<file path="config.mk">
export PLATFORM = asap7
export DESIGN_NAME = tt_vec_counter
export DESIGN_NICKNAME = d
export VERILOG_FILES = /design/src/rtl/tt_vec_counter.sv
export SDC_FILE = /design/constraint.sdc
export NUM_CORES = 1
export LEC_CHECK = 0
export BUFFER_PORTS_ARGS = -buffer_cell BUFx2_ASAP7_75t_R
export CAP_MARGIN = 40
export CORE_AREA = 1.2 1.2 5.3 5.5
export CORNER = TC
export DETAILED_ROUTE_END_ITERATION = 10
export DIE_AREA = 0 0 6.5 6.7
export GPL_ROUTABILITY_DRIVEN = 0
export HOLD_SLACK_MARGIN = 8.0
export SKIP_LAST_GASP = 1
export SYNTH_ARGS = -nofsm -noshare
export SYNTH_HDL_FRONTEND = slang
export SYNTH_SLANG_ARGS = --single-unit
export TNS_END_PERCENT = 20
</file>
<file path="constraint.sdc">
# times in ps, capacitances in fF
create_clock -name clk -period 290 [get_ports clk]
set_input_delay 43.5 -clock clk [delete_from_list [all_inputs] [get_ports clk]]
set_output_delay 43.5 -clock clk [all_outputs]
set_load 0.5 [all_outputs]
</file>
<file path="src/rtl/tt_vec_counter.sv">
// Vector register driven onto the DUT inputs; clear has priority over increment,
// and the count saturates at all-ones so a sweep can never wrap back to zero.
module tt_vec_counter #(
  parameter int N_IN = 4
) (
  input  logic            clk,
  input  logic            rst,
  input  logic            clr,
  input  logic            inc,
  output logic [N_IN-1:0] vec,
  output logic            is_last
);

  logic [N_IN-1:0] vec_q;
  logic [N_IN-1:0] vec_d;

  assign is_last = &vec_q;
  assign vec     = vec_q;

  always_comb begin
    vec_d = vec_q;
    if (clr) begin
      vec_d = '0;
    end else if (inc && !is_last) begin
      vec_d = vec_q + 1'b1;
    end
  end

  always_ff @(posedge clk) begin
    if (rst) begin
      vec_q <= '0;
    end else begin
      vec_q <= vec_d;
    end
  end

endmodule

</file>
==> results of run 1 <==
synth_stat cells, drive strengths merged:
| master | count | area, um2 |
|---|---|---|
| OA21 | 2 | 0.2041 |
| NOR2 | 1 | 0.08748 |
| AOI21 | 1 | 0.1166 |
| OR2 | 1 | 0.08748 |
| INV | 6 | 0.2624 |
| OR4 | 2 | 0.2041 |
| OR3 | 1 | 0.08748 |
| AOI211 | 3 | 0.5249 |
| AND4 | 1 | 0.1021 |
| DFFHQN | 4 | 1.166 |
| AND3 | 1 | 0.08748 |
through the flow:
step	hold WS [ps]	cells	area, um2	total power [mW]
2_1_floorplan	46.49	23	2.931	0.01920
3_3_place_gp	65.47	61	4.389	0.02056
3_5_place_dp	65.94	61	4.389	0.02053
4_1_cts	32.07	64	4.607	0.03692
5_1_grt	32.81	64	4.607	0.03796
6_report	31.98	64	4.607	0.03682
final cells by class:
cell class,count,area (um2),share of cell area [%]
Inverter,6,0.2624,5.696
Clock buffer,3,0.2187,4.747
Multi-Input combinational cell,13,1.502,32.59
Tap cell,30,0.8748,18.99
Timing Repair Buffer,8,0.5832,12.66
Sequential cell,4,1.166,25.32
logic make-up after synthesis:
group                  Yosys count
buffers and inverters            6
and+or+nand+nor                  7
AOI/OAI and AO/OA                6
DFF                              4
worst max-delay path by stage:
stage,start,to,slack (ps),depth (start not counted)
3_3_place_gp,vec[0],is_last,103,3
5_1_grt,vec[0],is_last,60,3
3_5_place_dp,vec[0],is_last,103,3
6_report,vec[0],is_last,67,3
4_1_cts,vec[0],is_last,66,3
2_1_floorplan,vec[0],vec[0],125,3
power by group through the flow:
stage	sequential, mW	combinational (mW)	clock [mW]
4_1_cts	0.0174	0.00278	0.0167
6_report	0.0174	0.00275	0.0166
2_1_floorplan	0.0177	0.00149	0
3_5_place_dp	0.0178	0.00276	0
3_3_place_gp	0.0178	0.00279	0
5_1_grt	0.0174	0.00297	0.0175
per-layer routing:
| metal | wire length (um) | vias to the layer above | GRT usage [%] |
|---|---|---|---|
| M1 | - | 102 | - |
| M2 | 23 | 125 | 3.757 |
| M3 | 17 | 19 | 2.134 |
| M4 | 11 | 2 | 3.007 |
| M5 | 2 | 0 | 0.6173 |
| M6 | 0 | 0 | 0 |
| M7 | 0 | - | 0 |
==> summary.txt, run 1 <==
main combinational cell family by area after synthesis: compound AO/OA/AOI/OAI gates
cell family with most CP delay: flip-flops
R2R depth: 3
Setup CP Type: reg2out
fillers: 91
Sw Ratio: 22.15%
hold buffers post-CTS: 0
simple logic cell fraction of the synthesized area: 22.39%
Clock Pin Slew Worst Setup and Hold Paths: 10 ps
total number of vias: 248
hold path startpoint: inc
drt wl/cell: 0.8594 um
commonest non-fill, non-tap cell in the layout: BUFx2
WP data arrival: 180 ps
Layout area overhead: 57.19%
WHS Path Cells: 2
RSZ-0062 raised after global routing: no
CTS Buffer Depth: 2
TritonCTS Buffers: 3
Reg power frac: 47.3%
Max stage delay on crit path: 70 ps
Final #Nets: 40
Starting Density: 17.87%
Ys Warns: 1
LEAKAGE: 3.257 nW
syn nets: 27
Setup violations, final: 0
Post-Synthesis Cells: 23
PD cells: 7992 nW/um2
reg2reg setup slack: 122 ps
Die ar.: 43.55 um2
Min-Delay Path Class: in2reg
Critical Path RT: 247 ps
core area: 16.40 um2
Bufs and invs on worst path: 2
Psw: 0.008155 mW
min Tclk post-route: 223.3 ps
XOR/XNOR share of the synthesized area: 0%
setup_tns: 0 ps
internal power: 0.02866 mW
worst-path fanout max: 7
Diodes inserted: 0
sequential element share of the synthesized area: 39.80%
dpl ws: 102.8 ps
TritonCTS clock tree: built
Synth cell types: 11
run status: finished, final reports clean
Remaining Overflow, GRT: 0
Clock Skew: 1.395 ps
PostCTS Resize Cnt: 0
post-CTS setup buffers: 0
ratio of cells with drive above 1 in the final layout: 41.18%
setup ws final: 66.71 ps
IO buf count: 8
CTS root buf: BUFx2
worst vdd rail ir drop: 0.001838 V
Final Hold Viols: 0
drt via density: 3.875
max reg flops: 4
Die H: 6.700 um
Clock Power Share: 45.2%
vias in the first global route: 231
Compound-Gate Fraction of Synth Area: 28.86%
period utilization: 76.99%
GRT Total Usage: 1.862%
commonest non-fill, non-tap cells in the layout: BUFx2, INVx1, DFFHQNx1
CP endpoint kind: output port
Clock Sinks: 4
#FFs+latches synth: 4
Worst Setup Start Kind: register
Reg-to-Reg End: vec[0]
# IOs: 9
count of pins over their slew limit: 0
RR Startpoint: vec[0]
clock latency on the worst-skew pair: 34 ps
adder-cell share of the synthesized area: 0%
Comb pwr share: 7.5%
antenna viol nets, final: 0
WHS Endpoint: vec[1]
Slew HR: 81.97%
Die X: 6.500 um
fin util: 28.09%
first-pass GRT wire length: 92 um
Max-cap violations: 0
routed wire length: 55 um
worst slew pin tran: 57.71 ps
H-tree depth: 1
FMAX: 4479 MHz
First DRT Iteration DRCs: 4
Avg Cell Area, Syn: 0.1274 um2
drt pass-1 iters: 2
pin count of the biggest net entering global routing: 8
drc violations: 0
DP HPWL: 45.20 um
critical path's slowest cell: DFFHQNx1
synthesized area: 2.931 um2
# rows: 15
Critical Path, Cell by Cell: OR4x1 -> INVx1 -> BUFx2
Power figures use the tool's default switching activity.
==> inputs of run 2 (changes only) <==
clock period = 205 ps   (was 290 ps; I/O delays follow)
==> summary.txt, run 2 (synthesis results as in run 1) <==
run status: finished, final reports clean
GRT Total Usage: 2.236%
setup ws final: 15.80 ps
commonest non-fill, non-tap cell in the layout: BUFx2
CTS Buffer Depth: 2
# IOs: 9
total power: 0.05262 mW
First DRT Iteration DRCs: 5
core area: 16.40 um2
Clock Skew: 1.254 ps
DP HPWL: 50.70 um
Final Hold Viols: 0
Die H: 6.700 um
Diodes inserted: 0
CTS root buf: BUFx2
first-pass GRT wire length: 107 um
Worst Setup Start Kind: register
H-tree depth: 1
PostCTS Resize Cnt: 0
PD cells: 10620 nW/um2
Critical Path RT: 174 ps
count of pins over their slew limit: 0
dpl ws: 37.34 ps
Min-Delay Path Class: in2reg
TritonCTS Buffers: 3
RR Startpoint: vec[0]
Die X: 6.500 um
WHS Path Cells: 2
IO buf count: 8
worst-path fanout max: 2
RSZ-0062 raised after global routing: no
max reg flops: 4
FMAX: 5285 MHz
pin count of the biggest net entering global routing: 7
Setup violations, final: 0
Clock Pin Slew Worst Setup and Hold Paths: 10 ps
# rows: 15
clock latency on the worst-skew pair: 34 ps
fillers: 97
Remaining Overflow, GRT: 0
ratio of cells with drive above 1 in the final layout: 47.37%
drt via density: 3.559
vias in the first global route: 265
final instance area: 4.957 um2
Clock Sinks: 4
drt wl/cell: 0.8824 um
min Tclk post-route: 189.2 ps
commonest non-fill, non-tap cells in the layout: BUFx2, INVx1, BUFx3, DFFHQNx1, AOI211x1
antenna viol nets, final: 0
drt pass-1 iters: 2
Max-cap violations: 0
Slew HR: 90.26%
TritonCTS clock tree: built
Starting Density: 17.87%
Worst Setup EP: is_last
Final #Nets: 44
total number of vias: 242
routed wire length: 60 um
worst vdd rail ir drop: 0.001202 V
Reg-to-Reg End: vec[3]
LEAKAGE: 4.036 nW
Die ar.: 43.55 um2
R2R depth: 3
worst slew pin tran: 31.16 ps
drc violations: 0
reg2reg setup slack: 59 ps
Setup CP Type: reg2out
Layout area overhead: 69.13%
fin util: 30.22%
setup_tns: 0 ps
WP data arrival: 158 ps
period utilization: 92.29%
CP endpoint kind: output port
Setup crit start: vec[2]
DP Area: 4.651 um2
-- run 2: cell types whose count changed in the layout (fill, tap and decap cells not counted), sizes merged --
cell | previous run | this run
BUF | 11 | 15
-- run 2: repair_timing --
action | CTS | global route
setup buffers | 1 | 0
hold buffers | 0 | 0
hold endpoints to repair | 0 | 0
endpoints found under the setup margin | 1 | 0
-- run 2: final cells by class --
type / count / area [um2] / area share (%)
flip-flops and latches: 4 / 1.166 / 23.53
clock buffers: 3 / 0.2187 / 4.412
repair buffers: 12 / 0.9331 / 18.82
multi-input cells: 13 / 1.502 / 30.29
inverters: 6 / 0.2624 / 5.294
well taps: 30 / 0.8748 / 17.65
-- run 2: routing by layer --
layer  vias up  routed length, um  GRT usage (%)
M1         110                  -              -
M2         113                 28          4.766
M3          12                 19          2.515
M4           7                  7          2.037
M5           0                  4          2.160
M6           0                  0              0
M7           -                  0              0
-- run 2: critical path: stages, from the launching register on --
cell,delay (ps)
DFFHQNx1,52
OR4x1,44
INVx1,11
BUFx2,18
-- run 2: worst min path at each step --
stage,slack [ps],endpoint,from
after CTS,21,vec[1],inc
after global routing,22,vec[1],inc
final,21,vec[1],inc
after floorplan,34,vec[1],inc
after global placement,58,vec[1],inc
after detailed placement,57,vec[1],inc
-- run 2: power by group --
group | switching [mW] | internal (mW)
logic | 0.00265 | 0.00241
clock network | 0.00878 | 0.0147
registers | 0.000194 | 0.0239
total | 0.0116 | 0.0410
-- run 2: metrics by stage --
stage / hold slack, ps / std cells
floorplan: 33.74 / 23
global placement: 58.23 / 64
detailed placement: 57.14 / 64
CTS: 20.85 / 68
global route: 21.73 / 68
finish: 20.96 / 68
==> inputs of run 3 (changes only) <==
ABC_AREA = 1   (was default)
CTS_BUF_LIST = BUFx2_ASAP7_75t_R   (was default)
==> summary.txt, run 3 <==
PD cells: 10060 nW/um2
Post-synth ARST share: 0%
Starting Density: 21.69%
WP data arrival: 165 ps
vias in the first global route: 273
worst slew pin tran: 49.28 ps
drt wl/cell: 0.8116 um
Diodes inserted: 0
Die ar.: 43.55 um2
routed wire length: 56 um
top cells by area, synth: DFFHQNx1, NOR2x2, NOR3x1
total number of vias: 254
CTS Buffer Depth: 2
drt pass-1 iters: 1
GRT Total Usage: 1.827%
Ys Warns: 1
TritonCTS clock tree: built
Reg-to-Reg End: vec[2]
hold path startpoint: clr
Worst Setup Start Kind: register
# IOs: 9
Die X: 6.500 um
hold buffers post-CTS: 0
Synth cell types: 15
area leader, netlist: DFFHQNx1
Max-cap violations: 0
Max stage delay on crit path: 67 ps
Critical Path RT: 174 ps
placed insts: 65
CP endpoint kind: output port
reg2reg setup slack: 49 ps
clock latency on the worst-skew pair: 34 ps
IO buf count: 8
worst vdd rail ir drop: 0.002003 V
max reg flops: 4
pin count of the biggest net entering global routing: 5
#FFs+latches synth: 4
total power: 0.05368 mW
fin cells: 69
first-pass GRT wire length: 91 um
Min-Delay Path Class: in2reg
Setup crit start: vec[1]
min Tclk post-route: 196.1 ps
Die H: 6.700 um
drt via density: 3.681
First DRT Iteration DRCs: 0
setup ws final: 8.894 ps
core area: 16.40 um2
dpl ws: 41.61 ps
top cells by count, synth: DFFHQNx1, NOR2x2, INVx2
Avg Cell Area, Syn: 0.1318 um2
Slew HR: 84.60%
most common flop cell mapped by yosys: DFFHQNx1
Critical Path, Cell by Cell: NOR2x2 -> AND2x4 -> BUFx2
commonest non-fill, non-tap cells in the layout: BUFx2, NOR2x2, INVx2, DFFHQNx1
Clock Pin Slew Worst Setup and Hold Paths: 10 ps
synthesized area: 3.558 um2
Setup CP Type: reg2out
Worst Setup EP: is_last
DP HPWL: 46.80 um
RSZ-0062 raised after global routing: no
Post-Synthesis Cells: 27
critical path's slowest cell: DFFHQNx1
Final Hold Viols: 0
antenna viol nets, final: 0
RR Startpoint: vec[0]
# rows: 15
worst-path fanout max: 3
ratio of cells with drive above 1 in the final layout: 64.10%
share of the synthesized area in the top cell type: 32.79%
WHS: 26.11 ps
sequential element share of the synthesized area: 32.79%
run status: finished, final reports clean
H-tree depth: 1
Clock Sinks: 4
LEAKAGE: 4.385 nW
TritonCTS Buffers: 3
syn nets: 31
setup_tns: 0 ps
Setup violations, final: 0
Layout area overhead: 49.98%
Clock Skew: 1.240 ps
Remaining Overflow, GRT: 0
count of pins over their slew limit: 0
commonest non-fill, non-tap cell in the layout: BUFx2
period utilization: 95.66%
FMAX: 5099 MHz
CTS root buf: BUFx2
R2R depth: 4
drc violations: 0
Final #Nets: 45
run 3: cell count changes in the layout (fill, tap and decap cells not counted), moves of 2 or more:
cell / change
AOI211x1: -3
BUFx3: -3
INVx1: -4
INVx2: +3
NAND2x1: +2
NOR2x2: +4
NOR3x1: +2
OR4x1: -2
run 3: worst min-delay path by stage:
stage | end | cells past startpoint | slack (ps)
floorplan | vec[2] | 3 | 43
global placement | vec[2] | 4 | 63
detailed placement | vec[2] | 4 | 63
CTS | vec[2] | 4 | 25
global route | vec[2] | 4 | 26
finish | vec[2] | 4 | 26
run 3: cell type report:
| cell class | instances | area [um2] |
|---|---|---|
| fill | 89 | 11.07 |
| multi-input combinational | 17 | 2.056 |
| sequential | 4 | 1.181 |
| tap | 30 | 0.8748 |
| timing repair buffer | 9 | 0.6707 |
| inverter | 6 | 0.3353 |
| clock buffer | 3 | 0.2187 |
run 3: through the flow:
stage	utilization, %	area [um2]
2_1_floorplan	-	3.558
3_3_place_gp	30.58	5.016
3_5_place_dp	30.58	5.016
4_1_cts	31.91	5.234
5_1_grt	32.53	5.336
6_report	32.53	5.336
run 3: logic make-up after synthesis:
family | synth area share [%]
AND/OR/NAND/NOR | 42.62
AO/OA/AOI/OAI | 15.16
flip-flops | 32.79
buffers and inverters | 9.426
run 3: power breakdown:
part | switching [mW] | total, mW | internal [mW]
Sequential | 0.000738 | 0.0247 | 0.0240
Combinational | 0.00288 | 0.00514 | 0.00226
Clock | 0.00912 | 0.0238 | 0.0147
Total | 0.0127 | 0.0537 | 0.0409
run 3: critical path, delay by kind of cell (launching register included):
family | cells | cell delay (ps)
AND/OR/NAND/NOR | 2 | 46
flip-flops | 1 | 67
buffers and inverters | 1 | 18
run 3: routing by layer:
metal | vias to the layer above | routed length (um) | track usage [%]
M5 | 0 | 1 | 1.337
M7 | - | 0 | 0
M4 | 3 | 9 | 2.231
M1 | 108 | - | -
M2 | 128 | 23 | 3.240
M3 | 15 | 20 | 2.515
M6 | 0 | 0 | 0
run 3: repair_timing:
| item | in CTS | in global routing |
|---|---|---|
| gates resized for setup | 0 | 1 |
| setup buffers | 0 | 1 |
| endpoints found under the setup margin | 0 | 1 |
